<file path="src/rtl/serial_reg_master_if.sv">
// Host byte stream and register bus seen by serial_reg_master.
// master: the bus initiator; slave: host FIFO plus register slaves.
interface serial_reg_master_if;
    logic [7:0]  rx_data;
    logic        rx_valid;
    logic        rx_ready;
    logic [7:0]  tx_data;
    logic        tx_valid;
    logic        tx_ready;
    logic [7:0]  reg_cmd;
    logic [15:0] reg_bytecount;
    logic [7:0]  reg_data_in;
    logic [7:0]  reg_data_out;
    logic        reg_read;
    logic        reg_write;

    modport master (
        input  rx_data, rx_valid, tx_ready, reg_data_out,
        output rx_ready, tx_data, tx_valid,
        output reg_cmd, reg_bytecount, reg_data_in, reg_read, reg_write
    );

    modport slave (
        output rx_data, rx_valid, tx_ready, reg_data_out,
        input  rx_ready, tx_data, tx_valid,
        input  reg_cmd, reg_bytecount, reg_data_in, reg_read, reg_write
    );
endinterface

</file>
<file path="src/rtl/serial_reg_master.sv">
// Register-bus initiator decoding HDR/LEN_LO/LEN_HI/payload host packets.
// Define SERIAL_REG_TIMEOUT_EN to abort stalled packets and flag err_timeout.
module serial_reg_master #(
    parameter logic [23:0] TIMEOUT_CYCLES = 24'd1_200_000
) (
    input  logic                  clk_usb,
    input  logic                  reset_n,
    serial_reg_master_if.master   bus,
    output logic                  busy,
    output logic                  err_timeout
);
    typedef enum logic [2:0] {
        IDLE, LEN_LO, LEN_HI, WRITE, RD_CAP, RD_SEND
    } state_t;

    state_t      state, state_nx;
    logic        rd_dir;
    logic [7:0]  len_lo;
    logic [15:0] len;
    logic [15:0] rx_left;
    logic [15:0] len_nx;
    logic        rx_acc;
    logic        tx_acc;
    logic        last_idx;
    logic        timeout;

    assign rx_acc   = bus.rx_valid && bus.rx_ready;
    assign tx_acc   = bus.tx_valid && bus.tx_ready;
    assign len_nx   = {bus.rx_data, len_lo};
    assign last_idx = (bus.reg_bytecount == len - 16'd1);

`ifdef SERIAL_REG_TIMEOUT_EN
    logic [23:0] idle_cnt;
    logic        timed;

    assign timed   = state inside {LEN_LO, LEN_HI, WRITE};
    assign timeout = timed && !rx_acc &&
                     (idle_cnt == TIMEOUT_CYCLES - 24'd1);

    always_ff @(posedge clk_usb) begin
        if (!reset_n) begin
            idle_cnt    <= '0;
            err_timeout <= 1'b0;
        end else begin
            if (!timed || rx_acc || timeout)
                idle_cnt <= '0;
            else
                idle_cnt <= idle_cnt + 24'd1;
            if (timeout)
                err_timeout <= 1'b1;
        end
    end
`else
    logic unused_timeout;

    assign unused_timeout = ^TIMEOUT_CYCLES;
    assign timeout        = 1'b0;
    assign err_timeout    = 1'b0;
`endif

    always_ff @(posedge clk_usb) begin
        if (!reset_n)
            state <= IDLE;
        else
            state <= state_nx;
    end

    always_comb begin
        state_nx = state;
        if (timeout) begin
            state_nx = IDLE;
        end else begin
            unique case (state)
                IDLE:    if (rx_acc) state_nx = LEN_LO;
                LEN_LO:  if (rx_acc) state_nx = LEN_HI;
                LEN_HI:
                    if (rx_acc) begin
                        if (len_nx == 16'd0) state_nx = IDLE;
                        else if (rd_dir)     state_nx = RD_CAP;
                        else                 state_nx = WRITE;
                    end
                // leave only once the final byte's strobe has been shown
                WRITE:   if (bus.reg_write && last_idx) state_nx = IDLE;
                RD_CAP:  state_nx = RD_SEND;
                RD_SEND:
                    if (tx_acc) state_nx = last_idx ? IDLE : RD_CAP;
                default: state_nx = IDLE;
            endcase
        end
    end

    always_comb begin
        bus.rx_ready = 1'b0;
        bus.tx_valid = 1'b0;
        bus.reg_read = 1'b0;
        busy         = (state != IDLE);
        unique case (state)
            IDLE, LEN_LO, LEN_HI: bus.rx_ready = 1'b1;
            WRITE:   bus.rx_ready = (rx_left != 16'd0);
            RD_CAP:  bus.reg_read = 1'b1;
            RD_SEND: bus.tx_valid = 1'b1;
            default: ;
        endcase
    end

    always_ff @(posedge clk_usb) begin
        if (!reset_n) begin
            bus.reg_cmd       <= '0;
            bus.reg_bytecount <= '0;
            bus.reg_data_in   <= '0;
            bus.reg_write     <= 1'b0;
            bus.tx_data       <= '0;
            rd_dir            <= 1'b0;
            len_lo            <= '0;
            len               <= '0;
            rx_left           <= '0;
        end else begin
            bus.reg_write <= 1'b0;
            unique case (state)
                IDLE:
                    if (rx_acc) begin
                        bus.reg_cmd <= {1'b0, bus.rx_data[6:0]};
                        rd_dir      <= bus.rx_data[7];
                    end
                LEN_LO:
                    if (rx_acc) len_lo <= bus.rx_data;
                LEN_HI:
                    if (rx_acc) begin
                        len               <= len_nx;
                        rx_left           <= len_nx;
                        bus.reg_bytecount <= '0;
                    end
                WRITE: begin
                    if (rx_acc) begin
                        bus.reg_data_in <= bus.rx_data;
                        bus.reg_write   <= 1'b1;
                        rx_left         <= rx_left - 16'd1;
                    end
                    if (bus.reg_write)
                        bus.reg_bytecount <= bus.reg_bytecount + 16'd1;
                end
                RD_CAP:
                    bus.tx_data <= bus.reg_data_out;
                RD_SEND:
                    if (tx_acc)
                        bus.reg_bytecount <= bus.reg_bytecount + 16'd1;
                default: ;
            endcase
        end
    end
endmodule

</file>
<file path="src/flat_wrapper.sv">
// flat-port wrapper written by rule: the top's interface ports become plain ports
module serial_reg_master_flat 
#(
    parameter logic [23:0] TIMEOUT_CYCLES = 24'd1_200_000
)
  (clk_usb, reset_n, busy, err_timeout, bus_rx_data, bus_rx_valid, bus_tx_ready, bus_reg_data_out, bus_rx_ready, bus_tx_data, bus_tx_valid, bus_reg_cmd, bus_reg_bytecount, bus_reg_data_in, bus_reg_read, bus_reg_write);
  serial_reg_master_if bus_i ();
  input  logic clk_usb;
  input  logic reset_n;
  output logic busy;
  output logic err_timeout;
  input wire logic [$bits(bus_i.rx_data)-1:0] bus_rx_data;
  input wire logic [$bits(bus_i.rx_valid)-1:0] bus_rx_valid;
  input wire logic [$bits(bus_i.tx_ready)-1:0] bus_tx_ready;
  input wire logic [$bits(bus_i.reg_data_out)-1:0] bus_reg_data_out;
  output wire logic [$bits(bus_i.rx_ready)-1:0] bus_rx_ready;
  output wire logic [$bits(bus_i.tx_data)-1:0] bus_tx_data;
  output wire logic [$bits(bus_i.tx_valid)-1:0] bus_tx_valid;
  output wire logic [$bits(bus_i.reg_cmd)-1:0] bus_reg_cmd;
  output wire logic [$bits(bus_i.reg_bytecount)-1:0] bus_reg_bytecount;
  output wire logic [$bits(bus_i.reg_data_in)-1:0] bus_reg_data_in;
  output wire logic [$bits(bus_i.reg_read)-1:0] bus_reg_read;
  output wire logic [$bits(bus_i.reg_write)-1:0] bus_reg_write;
  assign bus_i.rx_data = bus_rx_data;
  assign bus_i.rx_valid = bus_rx_valid;
  assign bus_i.tx_ready = bus_tx_ready;
  assign bus_i.reg_data_out = bus_reg_data_out;
  assign bus_rx_ready = bus_i.rx_ready;
  assign bus_tx_data = bus_i.tx_data;
  assign bus_tx_valid = bus_i.tx_valid;
  assign bus_reg_cmd = bus_i.reg_cmd;
  assign bus_reg_bytecount = bus_i.reg_bytecount;
  assign bus_reg_data_in = bus_i.reg_data_in;
  assign bus_reg_read = bus_i.reg_read;
  assign bus_reg_write = bus_i.reg_write;
  serial_reg_master #(.TIMEOUT_CYCLES(TIMEOUT_CYCLES)) u_core (.clk_usb(clk_usb), .reset_n(reset_n), .bus(bus_i), .busy(busy), .err_timeout(err_timeout));
endmodule
</file>
<file path="config.mk">
export PLATFORM = ihp-sg13g2
export DESIGN_NAME = serial_reg_master_flat
export DESIGN_NICKNAME = d
export VERILOG_FILES = /design/src/rtl/serial_reg_master_if.sv /design/src/rtl/serial_reg_master.sv /design/src/flat_wrapper.sv
export SDC_FILE = /design/constraint.sdc
export NUM_CORES = 1
export LEC_CHECK = 0
export BUFFER_PORTS_ARGS = -buffer_cell sg13g2_buf_2
export CORE_AREA = 25 25 152 143
export CTS_CLUSTER_DIAMETER = 120
export DETAILED_ROUTE_END_ITERATION = 12
export DIE_AREA = 0 0 177 168
export GPL_ROUTABILITY_DRIVEN = 0
export HOLD_SLACK_MARGIN = 0.12
export PLACE_DENSITY = 0.95
export SETUP_SLACK_MARGIN = 0.5
export SLEW_MARGIN = 20
export SYNTH_ARGS = -nofsm -noshare
export SYNTH_HDL_FRONTEND = slang
export SYNTH_SLANG_ARGS = --single-unit
</file>
<file path="constraint.sdc">
create_clock -name clk_usb -period 2.52 [get_ports clk_usb]
set_input_delay 0.126 -clock clk_usb [delete_from_list [all_inputs] [get_ports clk_usb]]
set_output_delay 0.126 -clock clk_usb [all_outputs]
set_load 0.01 [all_outputs]
</file>
# --- Word-level counts from Yosys, hierarchy flattened ---
# Cells that the tools add are included.
# Widths: inputs -> output; s select.
classes:
  addsub: 3
  n_mux: 20
  eq_ne: 13
  n_reduce_logical: 18
op_table:
  columns: ["cell", "n"]
  rows:
  - ["$mux 16", 5]
  - ["$pmux 16 s3", 1]
  - ["$pmux 16 s2", 1]
  - ["$sub 16x1->16 const B", 2]
  - ["$mux 3", 8]
  - ["$pmux 3 s6", 1]
  - ["$add 16x1->16 const B", 1]
  - ["$eq 16x16->1", 1]
  - ["$logic_not 16->1", 1]
  - ["$reduce_bool 16->1", 1]
  - ["$ne 2x1->1 const B", 7]
  - ["$reduce_and 2->1", 5]
  - ["$eq 3x2->1 const B", 2]
  - ["$eq 3x3->1 const B", 2]
  - ["$reduce_bool 3->1", 2]
  - ["$reduce_and 5->1", 1]
  - ["$reduce_and 4->1", 1]
  - ["$eq 3x1->1 const B", 1]
  - ["$logic_and 1x1->1", 3]
  - ["$logic_not 3->1", 1]
  - ["$mux 1", 3]
  - ["$reduce_and 3->1", 1]
  - ["$reduce_or 3->1", 1]
  - ["$pmux 1 s2", 1]
  - ["$reduce_bool 2->1", 1]
word_totals:
  output_inout_bits: 46
  regBits: 84
  elab_cells: 64

# --- Longest topological paths before layout ---
# Gate-level depths: netlist of the first run.
depth:
  word_depth: 6
  ltp_mapped: 11
  depth_no_buf: 7

# --- Worst setup path before layout of the first run ---
# No wires, ideal clock.
synth_path:
  kind: "register -> register"
  startpoint: "register u_core.len[0]"
  endpoint: "register u_core.state[1]"
  arrival_ps: 1464
  synth_period_minus_slack_ps: 1586
  stages_incl_launch_ff: 10
  t_required_ps: 2398
  setup_time_ps: 122
  path_slack_ps: 934
  path_cell_list: "dfrbpq_1 buf_16 or4_2 buf_1 nor2_1 mux2_2 a221oi_1 nand4_1 o21ai_1 mux2_1"
synth_via:
  elab_chain_len: 5
synth_lines:
  columns: ["element", "line", "rtl"]
  rows:
  - ["start: declaration", "serial_reg_master.sv:19", "logic [15:0] len;"]
  - ["start signal: assignment", "serial_reg_master.sv:129", "len <= len_nx;"]
  - ["$sub 16x1->16", "serial_reg_master.sv:30", "assign last_idx = (bus.reg_bytecount == len - 16'd1);"]
  - ["$eq 16x16->1", "serial_reg_master.sv:30", null]
  - ["$logic_and 1x1->1", "serial_reg_master.sv:83", "WRITE: if (bus.reg_write && last_idx) state_nx = IDLE;"]
  - ["$ne 2x1->1 (no source line)", null, null]
  - ["$reduce_and 5->1 (no source line)", null, null]
  - ["end signal: assignment", "serial_reg_master.sv:65", "state <= state_nx;"]
  - ["end: declaration", "serial_reg_master.sv:16", "state_t state, state_nx;"]
# No other way between the ends.
# A chain may end at the register's enable or synchronous reset.

# --- Worst setup path in the final report of the first run ---
layout_path:
  startpoint: "register u_core.rx_left[0]"
  endpoint: "register u_core.rx_left[11]"
layout_via:
  elab_chain_len: 5
layout_lines:
  columns: ["element", "line", "rtl"]
  rows:
  - ["start: declaration", "serial_reg_master.sv:20", "logic [15:0] rx_left;"]
  - ["start signal: assignment", "serial_reg_master.sv:130", "rx_left <= len_nx;"]
  - ["start signal: assignment", "serial_reg_master.sv:137", "rx_left <= rx_left - 16'd1;"]
  - ["branches (longest 5 deep; another with $sub 16x1->16)", null, null]
# Parallel ways; which one is timed is not known. The select of a mux whose other input is x is not followed.

==> flow_metrics.env, run 1 <==
export IMPL_post_route_min_period_ps=1810
export IMPL_ys_seq_elements=84
export IMPL_cp_top_family="simple AND/OR/NAND/NOR gates"
export IMPL_yosys_warnings=1
export IMPL_die_area_um2=29700
export IMPL_cp_arrival_ps=2010
export IMPL_setup_violations=0
export IMPL_antenna_left=0
export IMPL_coreArea_um2=14300
export IMPL_wl_per_cell_um=27.3
export IMPL_vias_per_cell=6.41
export IMPL_n_antenna_cell=0
export IMPL_required_ps=2720
export IMPL_drv_fanout=1
export IMPL_p_leak_nw=301
export IMPL_drive_gt1_frac=0.116
export IMPL_synth_cell_type_count=37
export IMPL_grt_pass1_vias=4700
export IMPL_maxSlewViolCount=0
export IMPL_finalCritPeriodShare=0.717
export IMPL_path_clk_slew_ps=40
export IMPL_final_cells=768
export IMPL_violations="max-fanout violations"
export IMPL_port_buffers=63
export IMPL_drc=0
export IMPL_root_buffer="buf_4"
export IMPL_ios=66
export IMPL_drv_cap=0
export IMPL_clockBufferDepth=2
export IMPL_rsz0062_at_grt="false"
export IMPL_relSlewSlack=0.816
export IMPL_cts_max_level=4
export IMPL_p_per_area_nw_per_um2=277
export IMPL_cts_buffers=17
export IMPL_wirelength_mm=21.0
export IMPL_crit_chain="or4_1 > or4_1 > nor4_2 > a21oi_1 > buf_1 > buf_1 > o21ai_1 > a22oi_1 > nor2_1"
export IMPL_post_dp_hpwl_mm=14.2
export IMPL_dr_total_vias=4923
export IMPL_ir_worst_vdd_v=0.00372
export IMPL_clock_sinks=84
export IMPL_fin_nets=778
export IMPL_fill_cells=588
export IMPL_track_usage=0.0965
export IMPL_yosysSeqAreaShare=0.459
export IMPL_synth_cells=588
export IMPL_dpl_cell_count=719
export IMPL_fmax_mhz=553
export IMPL_final_util=0.745
export IMPL_clk_latency_ps=330
export IMPL_first_pass_iters=5
export IMPL_multi_input_area_um2=4140
export IMPL_tns_ps=0
export IMPL_finalPower_mw=2.95
export IMPL_hp_class="flip-flop to flip-flop"
export IMPL_postSynthAreaPerCell_um2=15.2
export IMPL_slowest_stage="or4_1"
export IMPL_die_w_um=177
export IMPL_hold_viol_final=0
export IMPL_grt_ovfl_total=0
export IMPL_cp_end_kind="flip-flop"
export IMPL_outcome="finished, violations left"
export IMPL_area_sequential_um2=4120
export IMPL_synth_main_ff_cell="dfrbpq_1"
export IMPL_grt_start_max_net_pins=17
export IMPL_tritoncts="built"
export IMPL_tightestPinTransition_ps=463
export IMPL_initial_core_util=0.626
export IMPL_skew_ps=9.32
export IMPL_area_delta_synth_final_pct=19.0
export IMPL_worst_path_buf_inv=2
export IMPL_antenna_found_initial=0
export IMPL_crit_fanout=8
export IMPL_synthesis_area_um2=8960
export IMPL_grt_pass1_wl_mm=33.1
export IMPL_critPathKind="flip-flop to flip-flop"
export IMPL_rows=30
export IMPL_drt_iter0_markers=639
export IMPL_critPathLaunchType="flip-flop"
export IMPL_cpPeakStageDelay_ps=300
export IMPL_die_h_um=168
export IMPL_tap_cells=0
==> cells in the final DEF, fill, tap and decap left out, types with 20 or more instances in the layout <==
cell            n
tiehi          84
inv_1          39
dlygate4sd3_1  20
nor2_1         57
buf_2          63
mux2_1         23
a22oi_1        26
buf_1          38
and2_1         23
o21ai_1        53
dfrbpq_1       84
nand2_1        68
a21oi_1        52
==> synth_stat cells (2+ instances only) <==
master | number | area share
buf_2 | 7 | 0.0071
buf_8 | 3 | 0.0079
dfrbpq_1 | 84 | 0.46
nor2b_1 | 6 | 0.0061
nand3_1 | 19 | 0.019
nand4_1 | 16 | 0.019
nor2_1 | 57 | 0.046
or2_1 | 3 | 0.0030
nor2_2 | 2 | 0.0024
nand3b_1 | 2 | 0.0028
or4_1 | 3 | 0.0049
mux2_1 | 23 | 0.047
nor4_1 | 8 | 0.0097
nand2_1 | 68 | 0.055
a221oi_1 | 4 | 0.0065
inv_1 | 27 | 0.016
buf_1 | 41 | 0.033
xor2_1 | 6 | 0.0097
a22oi_1 | 26 | 0.031
and4_1 | 3 | 0.0049
or3_1 | 2 | 0.0028
nor3_1 | 14 | 0.014
xnor2_1 | 10 | 0.016
and2_1 | 23 | 0.023
nand2b_1 | 9 | 0.0091
buf_16 | 2 | 0.010
a21o_1 | 4 | 0.0057
o21ai_1 | 53 | 0.054
a21oi_1 | 52 | 0.053
nor4_2 | 4 | 0.0097
==> worst register-to-register path: cells and delay by family, from the launching register on <==
kind / cells / stage delay, ps
buffers and inverters: 2 / 330
AND/OR/NAND/NOR: 4 / 840
flip-flops: 1 / 210
AO/OA/AOI/OAI: 3 / 310
==> layer usage <==
layer / global-route usage / routed length, um / vias up
Metal1: - / - / 2354
Metal2: 0.257 / 10600 / 2226
Metal4: 0.00731 / 1870 / 6
Metal3: 0.136 / 8520 / 337
Metal5: 0 / 28 / -
==> area by class of cell <==
type | count | area share
repair buffers | 121 | 0.110
flip-flops and latches | 84 | 0.386
tie cells | 86 | 0.0585
multi-input cells | 421 | 0.389
clock inverters | 12 | 0.00613
inverters | 27 | 0.0138
clock buffers | 17 | 0.0368
==> repair_timing <==
action	CTS	global route
endpoints found under the hold margin	32	0
resized for setup	0	0
endpoints found under the setup margin	0	0
hold buffers	20	0
setup buffers	0	0
==> report_power, final <==
group,switching [mW],internal [mW]
Combinational,0.144,0.0878
Clock,0.371,0.493
Sequential,0.0166,1.84
Total,0.531,2.42
==> registers in the layout, indices dropped and copies added (netlist names) <==
| signal | cells |
|---|---|
| u_core.bus.reg_bytecount | 16 |
| u_core.len | 16 |
| u_core.rx_left | 16 |
| u_core.bus.reg_data_in | 8 |
| u_core.bus.tx_data | 8 |
| u_core.len_lo | 8 |
| u_core.bus.reg_cmd | 7 |
| u_core.state | 3 |
| u_core.bus.reg_write | 1 |
| u_core.rd_dir | 1 |
==> logic make-up (layout without fill, tap and decap cells) <==
logic type | after synthesis | in the layout | share of synthesized area
compound gates | 139 | 139 | 0.150
xor+xnor | 16 | 16 | 0.0259
buf+inv | 81 | 177 | 0.0764
flops | 84 | 84 | 0.459
mux | 24 | 24 | 0.0488
other cells | 2 | 86 | 0.00162
simple gates | 242 | 242 | 0.238
==> worst paths after layout <==
| path | depth (start not counted) | start | slack [ps] | to |
|---|---|---|---|---|
| max | 9 | u_core.rx_left[0] | 710 | u_core.rx_left[11] |
| min | 2 | u_core.bus.tx_data[7] | 310 | u_core.bus.tx_data[7] |
| max reg2reg | 9 | u_core.rx_left[0] | 710 | u_core.rx_left[11] |
| min reg2reg | 2 | u_core.bus.tx_data[7] | 310 | u_core.bus.tx_data[7] |
==> per-stage QoR <==
step	instance area [um^2]	hold slack, ps	worst slack (ps)
after CTS	10700	303	767
final	10700	306	713
after global routing	10700	327	567
after global placement	9880	287	800
after detailed placement	9880	293	776
after floorplan	9570	220	934
No activity file was read; power rests on OpenSTA's default activity.
==> run 2: changes to the inputs <==
Settings changed: CORE_AREA 25 25 152 143 to 25 25 156 146, DIE_AREA 0 0 177 168 to 0 0 181 171, PLACE_DENSITY 0.95 to 0.93.
Clock period 2.52 ns to 1.87 ns, I/O delays scaled along.
==> run 2 against run 1 <==
Effect of this change: the run still ends with max-fanout violations unresolved; highest routed layer unchanged; clock-buffer cell count is 3 higher; first-iteration DRC count is 17% lower; largest cell class unchanged; worst setup slack worse by 480 ps; critical endpoint is now u_core.state[1]; non-clock buffer count is 58 higher.
==> flow_metrics.env, run 2 (synthesized netlist as in run 1, its figures left out) <==
export IMPL_crit_fanout=5
export IMPL_ir_worst_vdd_v=0.00679
export IMPL_vias_per_cell=6.35
export IMPL_cp_end_kind="flip-flop"
export IMPL_critPathKind="flip-flop to flip-flop"
export IMPL_dr_total_vias=5261
export IMPL_setup_violations=0
export IMPL_p_leak_nw=321
export IMPL_ios=66
export IMPL_comb_power_share=0.093
export IMPL_die_w_um=181
export IMPL_fin_ws_ps=235
export IMPL_area_delta_synth_final_pct=28.8
export IMPL_hp_class="flip-flop to flip-flop"
export IMPL_final_common_cell="tiehi"
export IMPL_final_util=0.754
export IMPL_fin_nets=836
export IMPL_grt_pass1_vias=4899
export IMPL_wirelength_mm=22.7
export IMPL_initial_core_util=0.586
export IMPL_cp_arrival_ps=1850
export IMPL_tightestPinTransition_ps=392
export IMPL_finalCritPeriodShare=0.874
export IMPL_drc=0
export IMPL_pre_cts_ws_ps=173
export IMPL_root_buffer="buf_4"
export IMPL_cts_buffers=17
export IMPL_n_antenna_cell=0
export IMPL_tap_cells=0
export IMPL_seqPwrFrac=0.617
export IMPL_rsz0062_at_grt="true"
export IMPL_p_sw_frac=0.181
export IMPL_path_clk_slew_ps=40
export IMPL_hold_worst_slack_ps=299
export IMPL_drive_gt1_frac=0.188
export IMPL_grt_pass1_wl_mm=34.0
export IMPL_maxSlewViolCount=0
export IMPL_post_route_cell_area_um2=11500
export IMPL_grt_ovfl_total=0
export IMPL_wl_per_cell_um=27.3
export IMPL_p_per_area_nw_per_um2=352
export IMPL_critPathLaunchType="flip-flop"
export IMPL_final_cells=829
export IMPL_finalPower_mw=4.05
export IMPL_reg_top3="u_core.bus.reg_bytecount x16, u_core.len x16, u_core.rx_left x16"
export IMPL_port_buffers=63
export IMPL_coreArea_um2=15300
export IMPL_drv_cap=0
export IMPL_outcome="finished, violations left"
export IMPL_rows=31
export IMPL_tns_ps=0
export IMPL_first_pass_iters=5
export IMPL_clockBufferDepth=2
export IMPL_final_cell_mix="84 x tiehi, 77 x buf_2, 71 x buf_1"
export IMPL_post_dp_hpwl_mm=14.4
export IMPL_die_h_um=171
export IMPL_place_area_um2=9920
export IMPL_drv_fanout=1
export IMPL_clock_sinks=84
export IMPL_clk_latency_ps=330
export IMPL_track_usage=0.0955
export IMPL_fmax_mhz=612
export IMPL_drt_iter0_markers=532
export IMPL_dpl_cell_count=723
export IMPL_antenna_left=0
export IMPL_cts_max_level=4
export IMPL_violations="max-fanout violations"
export IMPL_grt_start_max_net_pins=17
export IMPL_fill_cells=629
export IMPL_die_area_um2=31000
export IMPL_antenna_found_initial=0
export IMPL_p_int_mw=3.32
export IMPL_clkPwrFrac=0.290
export IMPL_hold_viol_final=0
export IMPL_relSlewSlack=0.844
export IMPL_post_route_min_period_ps=1640
export IMPL_required_ps=2080
export IMPL_tritoncts="built"
export IMPL_skew_ps=5.96
export IMPL_power_switching_mw=0.735
-- run 2: worst paths after layout --
check	slack (ps)	start	cells past startpoint	endpoint
min reg2reg	300	u_core.bus.tx_data[4]	2	u_core.bus.tx_data[4]
max reg2reg	230	u_core.len[1]	8	u_core.state[1]
max	230	u_core.len[1]	8	u_core.state[1]
min	300	u_core.bus.tx_data[4]	2	u_core.bus.tx_data[4]
-- run 2: critical path: stages, from the launching register on --
cell and delay, ps:
dfrbpq_2 200, or4_2 290, nor2_2 70, mux2_2 180, a221oi_1 130, buf_2 120, nand4_1 120, o21ai_1 210
mux2_1 210
-- run 2: per-layer routing --
metal | routed length [um] | track usage
Metal2 | 11500 | 0.256
Metal3 | 8910 | 0.134
Metal4 | 2200 | 0.00822
Metal5 | 58 | 0
-- run 2: layout make-up --
class                   count  area, um^2  area share
clock buffers              20         414      0.0359
clock inverters            12        65.3     0.00566
inverters                  27         149      0.0129
multi-input cells         421        4260       0.369
flip-flops and latches     84        4140       0.359
tie cells                  86         624      0.0541
repair buffers            179        1890       0.163
-- run 2: power by group through the flow --
stage / clock (mW) / combinational (mW) / sequential, mW
2_1_floorplan: 0 / 0.194 / 2.52
3_3_place_gp: 0 / 0.256 / 2.52
3_5_place_dp: 0 / 0.268 / 2.52
4_1_cts: 1.19 / 0.330 / 2.50
5_1_grt: 1.27 / 0.410 / 2.50
6_report: 1.18 / 0.378 / 2.50
-- run 2: what timing repair did --
item	4_1_cts	5_1_grt
endpoints found under the setup margin	64	57
setup buffers	33	22
hold buffers	19	0
pin swaps	31	26
hold endpoints to repair	45	0
resized for setup	40	25
==> run 3: changes to the inputs <==
Settings changed: REMOVE_ABC_BUFFERS from default to 1.
==> run 3 against run 2 <==
Effect of this change: the run still ends with max-fanout violations unresolved; design area increased by 1.2%; sequential cell count stayed put; maximum frequency grew 0.47%; first-iteration DRC count up 25%; global-route usage down 0.19 points.
==> flow_metrics.env, run 3 (synthesized netlist as in run 1, its figures left out) <==
export IMPL_outcome="finished, violations left"
export IMPL_violations="max-fanout violations"
export IMPL_worst_path_buf_inv=4
export IMPL_wl_per_cell_um=27.1
export IMPL_cp_top_family="simple AND/OR/NAND/NOR gates"
export IMPL_ir_worst_vdd_v=0.00646
export IMPL_grt_pass1_vias=4756
export IMPL_startpoint="u_core.rx_left[1]"
export IMPL_first_pass_iters=5
export IMPL_tightestPinTransition_ps=311
export IMPL_r2r_slack_ps=240
export IMPL_clockBufferDepth=2
export IMPL_final_common_cell="buf_1"
export IMPL_antenna_found_initial=0
export IMPL_post_route_min_period_ps=1630
export IMPL_tns_ps=0
export IMPL_area_delta_synth_final_pct=30.3
export IMPL_n_antenna_cell=0
export IMPL_required_ps=2080
export IMPL_p_leak_nw=321
export IMPL_drive_gt1_frac=0.193
export IMPL_coreArea_um2=15300
export IMPL_initial_core_util=0.586
export IMPL_cts_buffers=17
export IMPL_p_sw_frac=0.187
export IMPL_r2r_end="u_core.rx_left[2]"
export IMPL_multi_input_area_um2=4270
export IMPL_clkPwrFrac=0.289
export IMPL_cpPeakStageDelay_ps=230
export IMPL_die_h_um=171
export IMPL_reg2regPathDepth=11
export IMPL_seqPwrFrac=0.613
export IMPL_critPathKind="flip-flop to flip-flop"
export IMPL_area_sequential_um2=4140
export IMPL_grt_pass1_wl_mm=33.2
export IMPL_hold_depth=2
export IMPL_place_area_um2=9910
export IMPL_die_area_um2=31000
export IMPL_comb_power_share=0.098
export IMPL_drt_iter0_markers=666
export IMPL_grt_start_max_net_pins=17
export IMPL_hold_viol_final=0
export IMPL_cp_num_cells=11
export IMPL_cp_arrival_ps=1840
export IMPL_wirelength_mm=23.0
export IMPL_skew_ps=10.1
export IMPL_setup_violations=0
export IMPL_vias_per_cell=6.38
export IMPL_drv_cap=0
export IMPL_fin_nets=860
export IMPL_fill_cells=585
export IMPL_cts_max_level=4
export IMPL_clk_latency_ps=340
export IMPL_grt_ovfl_total=0
export IMPL_dr_total_vias=5422
export IMPL_critPathLaunchType="flip-flop"
export IMPL_crit_chain="or4_1 > buf_2 > or4_1 > nor4_2 > buf_2 > a21oi_2 > buf_8 > buf_16 > o21ai_1 > a22oi_1 > nor2_1"
export IMPL_fmax_mhz=614
export IMPL_rr_startpoint="u_core.rx_left[1]"
export IMPL_drv_fanout=1
export IMPL_worstHoldStart="u_core.bus.tx_data[5]"
export IMPL_antenna_left=0
export IMPL_drc=0
export IMPL_root_buffer="buf_4"
export IMPL_relSlewSlack=0.876
export IMPL_reg_top3="u_core.bus.reg_bytecount x16, u_core.len x16, u_core.rx_left x16"
export IMPL_worstHoldEndpoint="u_core.bus.tx_data[5]"
export IMPL_hp_class="flip-flop to flip-flop"
export IMPL_cp_end_kind="flip-flop"
export IMPL_power_switching_mw=0.762
export IMPL_rsz0062_at_grt="true"
export IMPL_hold_worst_slack_ps=303
export IMPL_slowest_stage="or4_1"
export IMPL_tritoncts="built"
export IMPL_tap_cells=0
export IMPL_path_clk_slew_ps=40
export IMPL_ios=66
export IMPL_post_dp_hpwl_mm=14.2
export IMPL_p_per_area_nw_per_um2=349
export IMPL_finalCritPeriodShare=0.870
export IMPL_track_usage=0.0937
export IMPL_p_int_mw=3.31
export IMPL_final_cell_mix="87 x buf_1, 84 x tiehi, 82 x buf_2"
export IMPL_crit_fanout=8
export IMPL_rows=31
export IMPL_post_route_cell_area_um2=11700
export IMPL_clock_sinks=84
export IMPL_maxSlewViolCount=0
export IMPL_port_buffers=63
export IMPL_die_w_um=181
[run 3: cell types whose count changed in the layout (fill, tap and decap cells not counted), moves of 2 or more]
cell	before	now
buf_1	71	87
buf_2	77	82
buf_4	5	9
buf_8	24	20
dfrbpq_1	70	72
dfrbpq_2	14	12
nor2_1	52	49
nor2_2	7	10
[run 3: final cells by class]
class / instances / share of cell area
Inverter: 27 / 0.0127
Tie cell: 86 / 0.0535
Clock buffer: 17 / 0.0336
Sequential cell: 84 / 0.354
Clock inverter: 12 / 0.00560
Multi-Input combinational cell: 421 / 0.366
Timing Repair Buffer: 203 / 0.174
[run 3: timing repair]
action / in CTS / in global routing
gates resized for setup: 39 / 36
setup buffers: 45 / 33
pin swaps: 31 / 42
endpoints found under the hold margin: 48 / 0
setup endpoints to repair: 48 / 70
hold buffers: 19 / 0
[run 3: how the worst max path moves through the flow]
stage | end | slack (ps)
6_report | u_core.rx_left[2] | 240
5_1_grt | u_core.rx_left[2] | 160
4_1_cts | u_core.state[1] | 280
3_5_place_dp | u_core.state[1] | 150
3_3_place_gp | u_core.state[1] | 230
2_1_floorplan | u_core.rx_left[14] | -30
[run 3: metal layers]
| metal | wire length, um | vias to the layer above | global-route usage | share of wire |
|---|---|---|---|---|
| Metal1 | - | 2521 | - | - |
| Metal5 | 62 | - | 0 | 0.0027 |
| Metal4 | 2520 | 14 | 0.00822 | 0.11 |
| Metal2 | 11500 | 2456 | 0.254 | 0.50 |
| Metal3 | 9010 | 431 | 0.130 | 0.39 |
[run 3: per-stage QoR]
step | power (mW) | worst slack [ps] | util | instances
floorplan | 2.69 | -32.8 | - | 618
detailed placement | 2.79 | 152 | 0.648 | 724
global route | 4.18 | 165 | 0.763 | 850
CTS | 3.99 | 278 | 0.735 | 817
finish | 4.07 | 242 | 0.763 | 850
global placement | 2.78 | 229 | 0.648 | 724
[run 3: power groups by stage]
stage                     Clock, mW  Combinational (mW)  Sequential, mW
after floorplan                   0               0.166            2.52
after global placement            0               0.261            2.52
after detailed placement          0               0.270            2.52
after CTS                      1.17               0.328            2.49
after global routing           1.25               0.428            2.50
final                          1.18               0.399            2.50
[run 3: worst reg2reg max path, stage delays in order (launching register included)]
cell,delay (ps)
dfrbpq_2,190
or4_1,230
buf_2,90
or4_1,210
nor4_2,160
buf_2,130
a21oi_2,90
buf_8,120
buf_16,90
o21ai_1,60
a22oi_1,80
nor2_1,60
